--- src/rtl/pipeline_hazard_ctrl.sv ---
// Pipeline hazard controller: PC / IF/ID / ID/EX hold and flush arbitration.
// Optional saturating perf counters are built when HAZ_PERF_CNT_EN is defined.
module pipeline_hazard_ctrl #(
   parameter int unsigned MEM_TIMEOUT = 16,
   parameter int unsigned CNT_W       = 32
) (
   input  logic             clk,
   input  logic             rst_n,
   input  logic             idex_memread,
   input  logic [4:0]       idex_rt,
   input  logic [4:0]       ifid_rs,
   input  logic [4:0]       ifid_rt,
   input  logic             ifid_uses_rt,
   input  logic             branch_taken,
   input  logic             jump,
   input  logic             dmem_req,
   input  logic             dmem_ready,
   output logic             pc_write,
   output logic             ifid_write,
   output logic             idex_write,
   output logic             ifid_flush,
   output logic             idex_flush,
   output logic             stall,
   output logic             mem_timeout,
   output logic [CNT_W-1:0] stall_cycles,
   output logic [CNT_W-1:0] flush_count
);

   typedef enum logic [1:0] {
      ST_RUN        = 2'd0,
      ST_LOAD_STALL = 2'd1,
      ST_MEM_WAIT   = 2'd2
   } state_t;

   localparam logic [7:0] TIMEOUT_CNT = 8'(MEM_TIMEOUT);

   state_t     state_q, state_d;
   logic [7:0] wait_cnt_q, wait_cnt_d;
   logic       mem_timeout_q, mem_timeout_d;

   logic       mem_busy;
   logic       rs_match;
   logic       rt_match;
   logic       load_use;
   logic       wait_expired;

   // Hazard detection terms; $zero as load target never forwards a value.
   always_comb begin
      mem_busy     = dmem_req & ~dmem_ready;
      rs_match     = (idex_rt == ifid_rs);
      rt_match     = ifid_uses_rt & (idex_rt == ifid_rt);
      load_use     = idex_memread & (idex_rt != 5'd0)
                   & (rs_match | rt_match);
      wait_expired = (wait_cnt_q == TIMEOUT_CNT);
   end

   // State, wait counter and sticky timeout flag.
   always_ff @(posedge clk) begin
      if (!rst_n) begin
         state_q       <= ST_RUN;
         wait_cnt_q    <= 8'd0;
         mem_timeout_q <= 1'b0;
      end else begin
         state_q       <= state_d;
         wait_cnt_q    <= wait_cnt_d;
         mem_timeout_q <= mem_timeout_d;
      end
   end

   // Next-state selection; RUN resolves memory stall, branch, load-use in order.
   always_comb begin
      state_d       = state_q;
      wait_cnt_d    = wait_cnt_q;
      mem_timeout_d = mem_timeout_q;
      unique case (state_q)
         ST_RUN: begin
            if (mem_busy) begin
               state_d    = ST_MEM_WAIT;
               wait_cnt_d = 8'd1;
            end else if (branch_taken) begin
               state_d = ST_RUN;
            end else if (load_use) begin
               state_d = ST_LOAD_STALL;
            end
         end
         ST_LOAD_STALL: begin
            state_d = ST_RUN;
         end
         ST_MEM_WAIT: begin
            if (dmem_ready) begin
               state_d    = ST_RUN;
               wait_cnt_d = 8'd0;
            end else if (wait_expired) begin
               state_d       = ST_RUN;
               wait_cnt_d    = 8'd0;
               mem_timeout_d = 1'b1;
            end else begin
               wait_cnt_d = wait_cnt_q + 8'd1;
            end
         end
         default: begin
            state_d    = ST_RUN;
            wait_cnt_d = 8'd0;
         end
      endcase
   end

   // Latch enables and flushes; reset holds every latch and bubbles both.
   always_comb begin
      pc_write   = 1'b1;
      ifid_write = 1'b1;
      idex_write = 1'b1;
      ifid_flush = 1'b0;
      idex_flush = 1'b0;
      if (!rst_n) begin
         pc_write   = 1'b0;
         ifid_write = 1'b0;
         idex_write = 1'b0;
         ifid_flush = 1'b1;
         idex_flush = 1'b1;
      end else begin
         unique case (state_q)
            ST_RUN: begin
               if (mem_busy) begin
                  pc_write   = 1'b0;
                  ifid_write = 1'b0;
                  idex_write = 1'b0;
               end else if (branch_taken) begin
                  ifid_flush = 1'b1;
                  idex_flush = 1'b1;
               end else if (load_use) begin
                  pc_write   = 1'b0;
                  ifid_write = 1'b0;
                  idex_flush = 1'b1;
               end else if (jump) begin
                  ifid_flush = 1'b1;
               end
            end
            ST_LOAD_STALL: begin
               if (branch_taken) begin
                  ifid_flush = 1'b1;
                  idex_flush = 1'b1;
               end
            end
            ST_MEM_WAIT: begin
               if (!dmem_ready) begin
                  if (wait_expired) begin
                     pc_write   = 1'b0;
                     ifid_flush = 1'b1;
                     idex_flush = 1'b1;
                  end else begin
                     pc_write   = 1'b0;
                     ifid_write = 1'b0;
                     idex_write = 1'b0;
                  end
               end
            end
            default: begin
               pc_write = 1'b1;
            end
         endcase
      end
   end

   assign stall       = ~(pc_write & ifid_write & idex_write);
   assign mem_timeout = mem_timeout_q;

`ifdef HAZ_PERF_CNT_EN
   logic [CNT_W-1:0] stall_cycles_q, stall_cycles_d;
   logic [CNT_W-1:0] flush_count_q, flush_count_d;

   // Saturating increments for stall cycles and flush events.
   always_comb begin
      stall_cycles_d = stall_cycles_q;
      flush_count_d  = flush_count_q;
      if (stall && (stall_cycles_q != '1)) begin
         stall_cycles_d = stall_cycles_q + CNT_W'(1);
      end
      if ((ifid_flush | idex_flush) && (flush_count_q != '1)) begin
         flush_count_d = flush_count_q + CNT_W'(1);
      end
   end

   // Counter registers; reset cycles are never counted.
   always_ff @(posedge clk) begin
      if (!rst_n) begin
         stall_cycles_q <= '0;
         flush_count_q  <= '0;
      end else begin
         stall_cycles_q <= stall_cycles_d;
         flush_count_q  <= flush_count_d;
      end
   end

   assign stall_cycles = stall_cycles_q;
   assign flush_count  = flush_count_q;
`else
   assign stall_cycles = '0;
   assign flush_count  = '0;
`endif

endmodule

--- config.mk ---
export PLATFORM = ihp-sg13g2
export DESIGN_NAME = pipeline_hazard_ctrl
export DESIGN_NICKNAME = d
export VERILOG_FILES = /design/src/rtl/pipeline_hazard_ctrl.sv
export SDC_FILE = /design/constraint.sdc
export NUM_CORES = 1
export LEC_CHECK = 0
export ABC_AREA = 0
export ABC_CLOCK_PERIOD_IN_PS = 900
export BUFFER_PORTS_ARGS = -buffer_cell sg13g2_buf_2
export CAP_MARGIN = 20
export CORE_AREA = 20 20 92 95
export CTS_BUF_LIST = sg13g2_buf_4
export DETAILED_ROUTE_END_ITERATION = 8
export DIE_AREA = 0 0 112 115
export PLACE_DENSITY = 0.81
export REMOVE_ABC_BUFFERS = 1
export SLEW_MARGIN = 10
export SYNTH_ARGS = -nofsm -noshare
export SYNTH_HDL_FRONTEND = slang
export SYNTH_SLANG_ARGS = --single-unit
--- constraint.sdc ---
create_clock -name clk -period 0.9 [get_ports clk]
set_input_delay 0.09 -clock clk [delete_from_list [all_inputs] [get_ports clk]]
set_output_delay 0.09 -clock clk [all_outputs]
set_load 0.02 [all_outputs]
After elaboration in Yosys (flattened, before gate mapping)

Cells that the tools add are included.

Add/subtract/negate cells: 1
$mul: 0
Div/mod/pow operators: 0
Order comparisons: 0
Eq/ne operators: 8
Shifts and indexed selects: 0
Multiplexer cells: 36
Bitwise operators: 10
Reductions and logical operators: 5

Operators with widths:

| kind                  | count |
|---|---|
| $mux W8               | 3 |
| $pmux W8 S3           | 1 |
| $mux W1               | 21 |
| $eq A5 B5 Y1          | 2 |
| $mux W2               | 5 |
| $add A8 B1 Y8 const B | 1 |
| $eq A8 B5 Y1 const B  | 1 |
| $and A1 B1 Y1         | 6 |
| $pmux W1 S2           | 3 |
| $pmux W1 S3           | 2 |
| $reduce_bool A5 Y1    | 1 |
| $ne A4 B4 Y1 const B  | 1 |
| $pmux W2 S2           | 1 |
| $reduce_and A2 Y1     | 2 |
| $ne A3 B3 Y1 const B  | 1 |
| $not A1 Y1            | 3 |
| $reduce_and A3 Y1     | 1 |
| $eq A2 B1 Y1 const B  | 1 |
| $eq A2 B2 Y1 const B  | 1 |
| $logic_not A2 Y1      | 1 |
| $ne A2 B2 Y1 const B  | 1 |
| $or A1 B1 Y1          | 1 |

Register bits: 11
Latch bits: 0
Memory bits (writable): 0
Memory bits (read-only): 0
Input port bits: 23
Output and inout bits: 71
Logic and storage cells: 63
Memories kept: 0

Logic depth before layout (Yosys ltp)

Gate-level depths: netlist of the first run.

Depth after elaboration: 12
Depth in mapped cells: 6
Mapped depth without buffers: 5

Least setup slack after synthesis of the first run

No wires, ideal clock.

Kind: reg-to-output
Start: reg wait_cnt_q[0]
End: out ifid_flush
Arrival time: 0.994 ns
Data required time: 0.810 ns
Path slack: -0.184 ns
Cell stages (with the launch flop): 6
Path buffers: 0
Path through: dfrbpq_1 -> nor4_2 -> nand4_1 -> o21ai_1 -> nor4_1 -> nor2_1

Word-level cells in the longest chain between the ends: 5

Ends and longest elaborated chain:

| what                   | RTL line | source |
|---|---|---|
| from (decl)            | 38       | `logic [7:0] wait_cnt_q, wait_cnt_d;` |
| from (signal assigned) | 65       | `wait_cnt_q <= wait_cnt_d;` |
| $eq A8 B5 Y1           | 54       | `wait_expired = (wait_cnt_q == TIMEOUT_CNT);` |
| $mux W1                | 147      | `if (wait_expired) begin` |
| $mux W1                | 146      | `if (!dmem_ready) begin` |
| $pmux W1 S3            | 122      | `unique case (state_q)` |
| $mux W1                | 115      | `if (!rst_n) begin` |
| to (decl)              | 21       | `output logic ifid_flush,` |

No other way between the ends.

Worst setup path in the final report of the first run

Same ends and word-level chain as after synthesis.

==> run metrics, run 1 <==
run status=complete, but fails checks; failing checks=setup timing; hold_ws=0.185 ns; Site Rows=19; slowest CP cell=dfrbpq_2; pin count of the biggest net entering global routing=9; final wirelength=5180 um; global-route wire length before repair=7160 um; setup skew after layout=0.00250 ns; CP Max Fanout=4; Setup violations, final=14; max-cap violation count=0; area of the mapped netlist=1960 um2; Worst Hold Class=input port to flip-flop; start point of the critical path=wait_cnt_q[0]$_SDFFE_PN0P_; DP HPWL=4410 um; crit path DAT=1.13 ns; Tot GR Track Use=5.26%; number of tapcells=0; setup ws final=-0.324 ns; Die Ht=115 um; critical path launch point type=flip-flop; RSZ-0062 raised after global routing=true; critical path capture point type=output pin; worst-skew pair later-pin latency=0.17 ns; Worst-Margin Slew=0.200 ns; DRC violations left=0; Vias/cell=3.95; first-pass detailed-route iteration total=4; Leak=159 nW; ANT nets after route=0; critical path class=flip-flop to output pin; PD cells=458 nW/um2; fin. max-slew vios=0; Layout area overhead=42.0%; CTS Root Cell=buf_4; CP required=0.81 ns; htree depth=1; vias in the first global route=1040; via count=983; # port buffers=29; Hold Startpoint=branch_taken; worst path buffer plus inverter count=2; n_diodes=0; RR Endpoint=mem_timeout$_SDFFE_PN0P_; Worst R2R Start=wait_cnt_q[0]$_SDFFE_PN0P_; antenna violations before repair=0; crit share post-route=136%; CP top delay family=simple AND/OR/NAND/NOR gates; max-fanout violation count=0; CTS Sinks=11; Max Freq=817 MHz; Pwr Total=1.28 mW; R2R Setup Slk=-0.08 ns; 1st-iter DRT viols=34; commonest non-fill, non-tap cell in the layout=tielo; slowest stage delay, CP=0.19 ns; Hold Path Depth=3; flops & latches, synth=11; Starting Density=38.3%; synth unique cells=29; yosys warns=1; die area=12900 um2; CTS buffer count=3; Die W=112 um; Seq/Total Area, Yosys=27.4%; Mean Syn Cell Area=11.6 um2; share of cells above drive strength 1=22.9%; final hold vios=0; Ports=94; WL/cell=20.8 um; Max clock buf depth=2; core area=5140 um2; CTS tree=done; Hold EP=state_q[0]$_SDFFE_PN0P_; Clock transition at path regs=0.04 ns; Gate Count Post-Synth=170; CP Cell Sequence=nor4_2 -> nand4_1 -> buf_4 -> o21ai_1 -> nor4_1 -> nor2_1 -> buf_2; GRT overflow=0; Period minus WS final=1.22 ns; Peak VDD IR=0.00280 V; final RePlAce weighted congestion=0.606; slew margin rel.=92.0%; R2R cell count=8; most frequent cells in the layout=64 x tielo, 29 x buf_2, 29 x buf_1; Total Nets Final=273
flip-flops by register name (all words and copies together) (netlist names):
| name | flops |
|---|---|
| mem_timeout | 1 |
| wait_cnt_q | 8 |
| state_q | 2 |
cell families after synthesis:
family	after synthesis	share of synthesized area, %
buf+inv	74	26.9
simple gates	49	24.0
compound gates	18	9.14
xor+xnor	16	11.8
flops	11	27.4
other cells	2	0.739
how the worst max path moves through the flow:
stage                       endpoint  slack, ns  cells after the start
after floorplan           ifid_flush      -0.18                      5
after global placement    ifid_flush      -0.16                      7
after detailed placement  ifid_write      -0.18                      7
after CTS                 ifid_flush      -0.34                      7
after global routing      ifid_flush      -0.44                      7
final                     ifid_flush      -0.32                      7
layout make-up:
class / count / area (um2)
Inverter: 9 / 50.8
Sequential cell: 11 / 546
Fill cell: 308 / 2350
Clock buffer: 3 / 43.5
Clock inverter: 1 / 5.44
Multi-Input combinational cell: 83 / 924
Tie cell: 75 / 544
Timing Repair Buffer: 67 / 677
worst min-delay path, cell delays in order:
cell and delay (ns):
buf_2 0.08, nor3_1 0.07, and3_1 0.09
stage by stage:
step / setup TNS (ns) / setup WS [ns] / std cells / utilization [%] / cell area [um2]
finish: -1.76 / -0.324 / 249 / 54.3 / 2790
global route: -2.96 / -0.444 / 249 / 54.3 / 2790
CTS: -1.86 / -0.341 / 245 / 51.2 / 2630
detailed placement: -1.55 / -0.183 / 240 / 49.2 / 2530
global placement: -1.20 / -0.161 / 240 / 49.2 / 2530
floorplan: -0.571 / -0.184 / 178 / - / 2020
cell usage after synthesis:
| cell | count | share of area (%) |
|---|---|---|
| tiehi | 1 | 0.37 |
| and2_1 | 5 | 2.3 |
| dfrbpq_1 | 11 | 27 |
| o21ai_1 | 8 | 3.7 |
| nor2b_1 | 2 | 0.92 |
| nand2_1 | 6 | 2.2 |
| and3_1 | 1 | 0.65 |
| nor4_1 | 5 | 2.8 |
| tielo | 1 | 0.37 |
| nor4_2 | 2 | 2.2 |
| a21o_1 | 2 | 1.3 |
| a22oi_1 | 2 | 1.1 |
| or4_2 | 1 | 0.83 |
| nand4_1 | 2 | 1.1 |
| xor2_1 | 10 | 7.4 |
| inv_1 | 9 | 2.5 |
| nand3_1 | 1 | 0.46 |
| a21oi_1 | 5 | 2.3 |
| or2_1 | 2 | 0.92 |
| nand3b_1 | 1 | 0.65 |
| or4_1 | 1 | 0.74 |
| a21oi_2 | 1 | 0.74 |
| nor2_1 | 12 | 4.4 |
| buf_4 | 1 | 0.74 |
| buf_1 | 64 | 24 |
| xnor2_1 | 6 | 4.4 |
| nor2_2 | 1 | 0.55 |
| nand2b_1 | 1 | 0.46 |
| nor3_1 | 6 | 2.8 |
power by group:
part           internal, mW  switching, mW
sequential            0.671        0.00547
combinational         0.127          0.233
clock                 0.126          0.116
repair_timing:
item,4_1_cts,5_1_grt
setup buffers,3,4
endpoints found under the setup margin,14,16
endpoints found under the hold margin,0,0
hold buffers,0,0
gates resized for setup,7,19
pin swaps,7,11
metal layers:
metal / GRT usage [%] / vias to the layer above / routed length, um
Metal1: - / 581 / -
Metal2: 13.9 / 388 / 3070
Metal3: 7.98 / 14 / 2060
Metal4: 0 / 0 / 44
Metal5: 0 / - / 0
No activity file was read; power rests on OpenSTA's default activity.
==> inputs of run 2 (changes only) <==
Settings changed: ABC_AREA 0 to default, CORE_AREA 20 20 92 95 to 22 22 94 97, DIE_AREA 0 0 112 115 to 0 0 116 119.
==> run metrics, run 2 (same netlist as run 1, synthesis figures left out) <==
share of cells above drive strength 1=23.9%; Worst-Margin Slew=0.207 ns; CP Max Fanout=4; htree depth=1; final RePlAce weighted congestion=0.590; Vias/cell=4.15; Leak=155 nW; Die Ht=119 um; Ports=94; Max clock buf depth=2; global-route wire length before repair=7890 um; CTS tree=done; WL/cell=23.3 um; max-fanout violation count=0; antenna violations before repair=0; max reg flops=8; Clock transition at path regs=0.05 ns; n_diodes=0; # port buffers=29; critical path launch point type=flip-flop; CP required=0.81 ns; Largest Register=wait_cnt_q; pin count of the biggest net entering global routing=9; CTS buffer count=3; die area=13800 um2; Die W=116 um; Period minus WS final=1.27 ns; Pwr Total=1.30 mW; Peak VDD IR=0.00663 V; Total Nets Final=271; # fillers=299; number of tapcells=0; crit path DAT=1.18 ns; worst-skew pair later-pin latency=0.17 ns; total placed cells including tap cells=234; Area after DPL=2480 um2; failing checks=setup timing; critical path capture point type=output pin; cell area after layout=2870 um2; DRC violations left=0; CTS Sinks=11; Layout area overhead=46.3%; max-cap violation count=0; register area=544 um2; core area=5140 um2; Max Freq=789 MHz; Site Rows=19; commonest non-fill, non-tap cell in the layout=tielo; critical path class=flip-flop to output pin; fin. max-slew vios=0; vias in the first global route=1087; most frequent cells in the layout=64 x tielo, 28 x buf_1, 26 x buf_2; Setup violations, final=15; Non-Filler Instances=247; CTS Root Cell=buf_4; Starting Density=38.3%; ANT nets after route=0; setup skew after layout=0.00603 ns; setup ws final=-0.368 ns; GRT overflow=0; first-pass detailed-route iteration total=4; 1st-iter DRT viols=80; PD cells=454 nW/um2; final hold vios=0; DP HPWL=4680 um; post-layout util=56.0%; Multi-input gate area=953 um2; final wirelength=5750 um; Tot GR Track Use=5.39%; Worst Hold Class=input port to flip-flop; RSZ-0062 raised after global routing=true; run status=complete, but fails checks; crit share post-route=141%; slew margin rel.=91.7%; via count=1026; Placement Setup Slack=-0.180 ns
run 2: changes by cell type in the layout (fill, tap and decap cells not counted):
cell	previous run	this run
nor3_2	1	3
nor4_1	3	2
buf_16	0	2
nor2_2	2	3
buf_2	29	26
nor2_1	11	10
buf_1	29	28
nor3_1	5	3
nor4_2	4	5
dfrbpq_1	7	8
dfrbpq_2	4	3
run 2: timing repair:
| item | in CTS | in global routing |
|---|---|---|
| setup buffers | 4 | 6 |
| gates resized for setup | 9 | 21 |
| hold buffers | 0 | 0 |
| setup endpoints to repair | 16 | 16 |
| cloned | 0 | 0 |
| pin swaps | 6 | 11 |
run 2: final timing paths:
| check | depth (start not counted) | end | slack [ns] | from |
|---|---|---|---|---|
| setup / recovery | 8 | ifid_write | -0.37 | wait_cnt_q[0]$_SDFFE_PN0P_ |
| hold / removal | 3 | state_q[0]$_SDFFE_PN0P_ | 0.18 | branch_taken |
| setup reg to reg | 7 | wait_cnt_q[5]$_SDFFE_PN0P_ | -0.17 | state_q[0]$_SDFFE_PN0P_ |
| hold reg to reg | 2 | mem_timeout$_SDFFE_PN0P_ | 0.32 | mem_timeout$_SDFFE_PN0P_ |
run 2: final cells by class:
class / instances / share of cell area, %
flip-flops and latches: 11 / 18.9
multi-input cells: 83 / 33.1
inverters: 9 / 1.77
repair buffers: 65 / 25.5
clock buffers: 3 / 1.52
clock inverters: 1 / 0.189
tie cells: 75 / 18.9
run 2: metal layers:
| layer | wire length, um | vias to the layer above | global-route usage (%) |
|---|---|---|---|
| Metal1 | - | 579 | - |
| Metal2 | 3240 | 425 | 13.8 |
| Metal3 | 2410 | 22 | 8.50 |
| Metal4 | 102 | 0 | 0 |
| Metal5 | 0 | - | 0 |
run 2: critical path, stage by stage, from the launching register on:
cell      delay (ns)
dfrbpq_2        0.20
nor4_2          0.15
nand4_1         0.12
buf_2           0.12
buf_1           0.08
nand2_2         0.04
nand3_1         0.10
a21oi_1         0.09
buf_2           0.12
run 2: power by group:
group / switching [mW] / internal (mW)
sequential: 0.00650 / 0.671
clock: 0.108 / 0.126
combinational: 0.242 / 0.149
run 2: through the flow:
stage / setup TNS [ns] / hold WS (ns)
2_1_floorplan: -0.571 / 0.175
3_3_place_gp: -0.932 / 0.323
3_5_place_dp: -1.30 / 0.326
4_1_cts: -1.77 / 0.174
5_1_grt: -3.79 / 0.197
6_report: -2.79 / 0.185
==> inputs of run 3 (changes only) <==
Settings changed: PLACE_DENSITY 0.81 to default, PLACE_DENSITY_LB_ADDON from default to 0.12.
==> run metrics, run 3 (same netlist as run 1, synthesis figures left out) <==
setup skew after layout=0.000935 ns; crit share post-route=139%; htree depth=1; CTS Sinks=11; final wirelength=5510 um; via count=1063; Vias/cell=4.15; Site Rows=19; max-cap violation count=0; Worst Hold Class=input port to flip-flop; Area after DPL=2520 um2; total placed cells including tap cells=237; Peak VDD IR=0.00500 V; vias in the first global route=1140; Worst-Margin Slew=0.207 ns; n_diodes=0; Pwr Total=1.29 mW; final RePlAce weighted congestion=0.575; Period minus WS final=1.25 ns; Leak=152 nW; final hold vios=0; Placement Setup Slack=-0.179 ns; CTS tree=done; post-layout util=55.0%; PD cells=458 nW/um2; CP required=0.81 ns; Max Freq=798 MHz; failing checks=setup timing; WL/cell=21.5 um; CP Max Fanout=4; CTS buffer count=3; CTS Root Cell=buf_4; pin count of the biggest net entering global routing=8; first-pass detailed-route iteration total=4; RSZ-0062 raised after global routing=true; Die W=116 um; setup TNS=-1.87 ns; share of cells above drive strength 1=25.8%; Setup violations, final=15; Clock transition at path regs=0.05 ns; core area=5140 um2; max reg flops=8; cell area after layout=2830 um2; antenna violations before repair=0; Tot GR Track Use=5.38%; most frequent cells in the layout=64 x tielo, 38 x buf_2, 30 x buf_1; crit path DAT=1.16 ns; critical path launch point type=flip-flop; # port buffers=29; Die Ht=119 um; Starting Density=38.3%; Ports=94; Max clock buf depth=2; 1st-iter DRT viols=33; run status=complete, but fails checks; Layout area overhead=43.9%; setup ws final=-0.353 ns; Total Nets Final=280; CTS hold repair buffers=0; critical path class=flip-flop to output pin; Largest Register=wait_cnt_q; die area=13800 um2; ANT nets after route=0; DP HPWL=4530 um; global-route wire length before repair=7990 um; worst-skew pair later-pin latency=0.17 ns; slew margin rel.=91.7%; hold_ws=0.184 ns; DRC violations left=0; critical path capture point type=output pin; number of tapcells=0; Non-Filler Instances=256; max-fanout violation count=0; fin. max-slew vios=0; GRT overflow=0; commonest non-fill, non-tap cell in the layout=tielo
## run 3: power breakdown
group	total, mW	internal, mW	switching [mW]
logic	0.378	0.135	0.243
registers	0.673	0.670	0.00324
clock network	0.243	0.126	0.117
## run 3: worst max-delay path, cell delays in order (launching register included)
cell	delay (ns)
dfrbpq_2	0.19
nor4_2	0.14
nand4_1	0.12
buf_4	0.11
o21ai_1	0.16
nor4_1	0.09
nor2_1	0.07
buf_2	0.11
## run 3: final timing paths
| check | startpoint | to | slack (ns) | cells after the start |
|---|---|---|---|---|
| worst max register to register | wait_cnt_q[0]$_SDFFE_PN0P_ | wait_cnt_q[5]$_SDFFE_PN0P_ | -0.06 | 6 |
| worst min register to register | mem_timeout$_SDFFE_PN0P_ | mem_timeout$_SDFFE_PN0P_ | 0.33 | 2 |
| worst max-delay path | wait_cnt_q[0]$_SDFFE_PN0P_ | ifid_flush | -0.35 | 7 |
| worst min-delay path | branch_taken | state_q[0]$_SDFFE_PN0P_ | 0.18 | 3 |
## run 3: per-layer routing
| metal | GRT usage [%] | vias to the layer above | routed length (um) |
|---|---|---|---|
| Metal1 | - | 594 | - |
| Metal2 | 15.9 | 455 | 3440 |
| Metal3 | 6.97 | 14 | 1950 |
| Metal4 | 0 | 0 | 111 |
| Metal5 | 0 | - | 0 |
## run 3: layout make-up
| type | instances | area [um2] |
|---|---|---|
| inverter | 9 | 50.8 |
| tie | 75 | 544 |
| multi-input combinational | 83 | 953 |
| clock buffer | 3 | 43.5 |
| timing repair buffer | 74 | 686 |
| fill | 322 | 2310 |
| clock inverter | 1 | 5.44 |
| sequential | 11 | 544 |
## run 3: what timing repair did
action / 4_1_cts / 5_1_grt
setup buffers: 13 / 3
setup endpoints to repair: 15 / 16
resized for setup: 14 / 13
pin swaps: 13 / 9
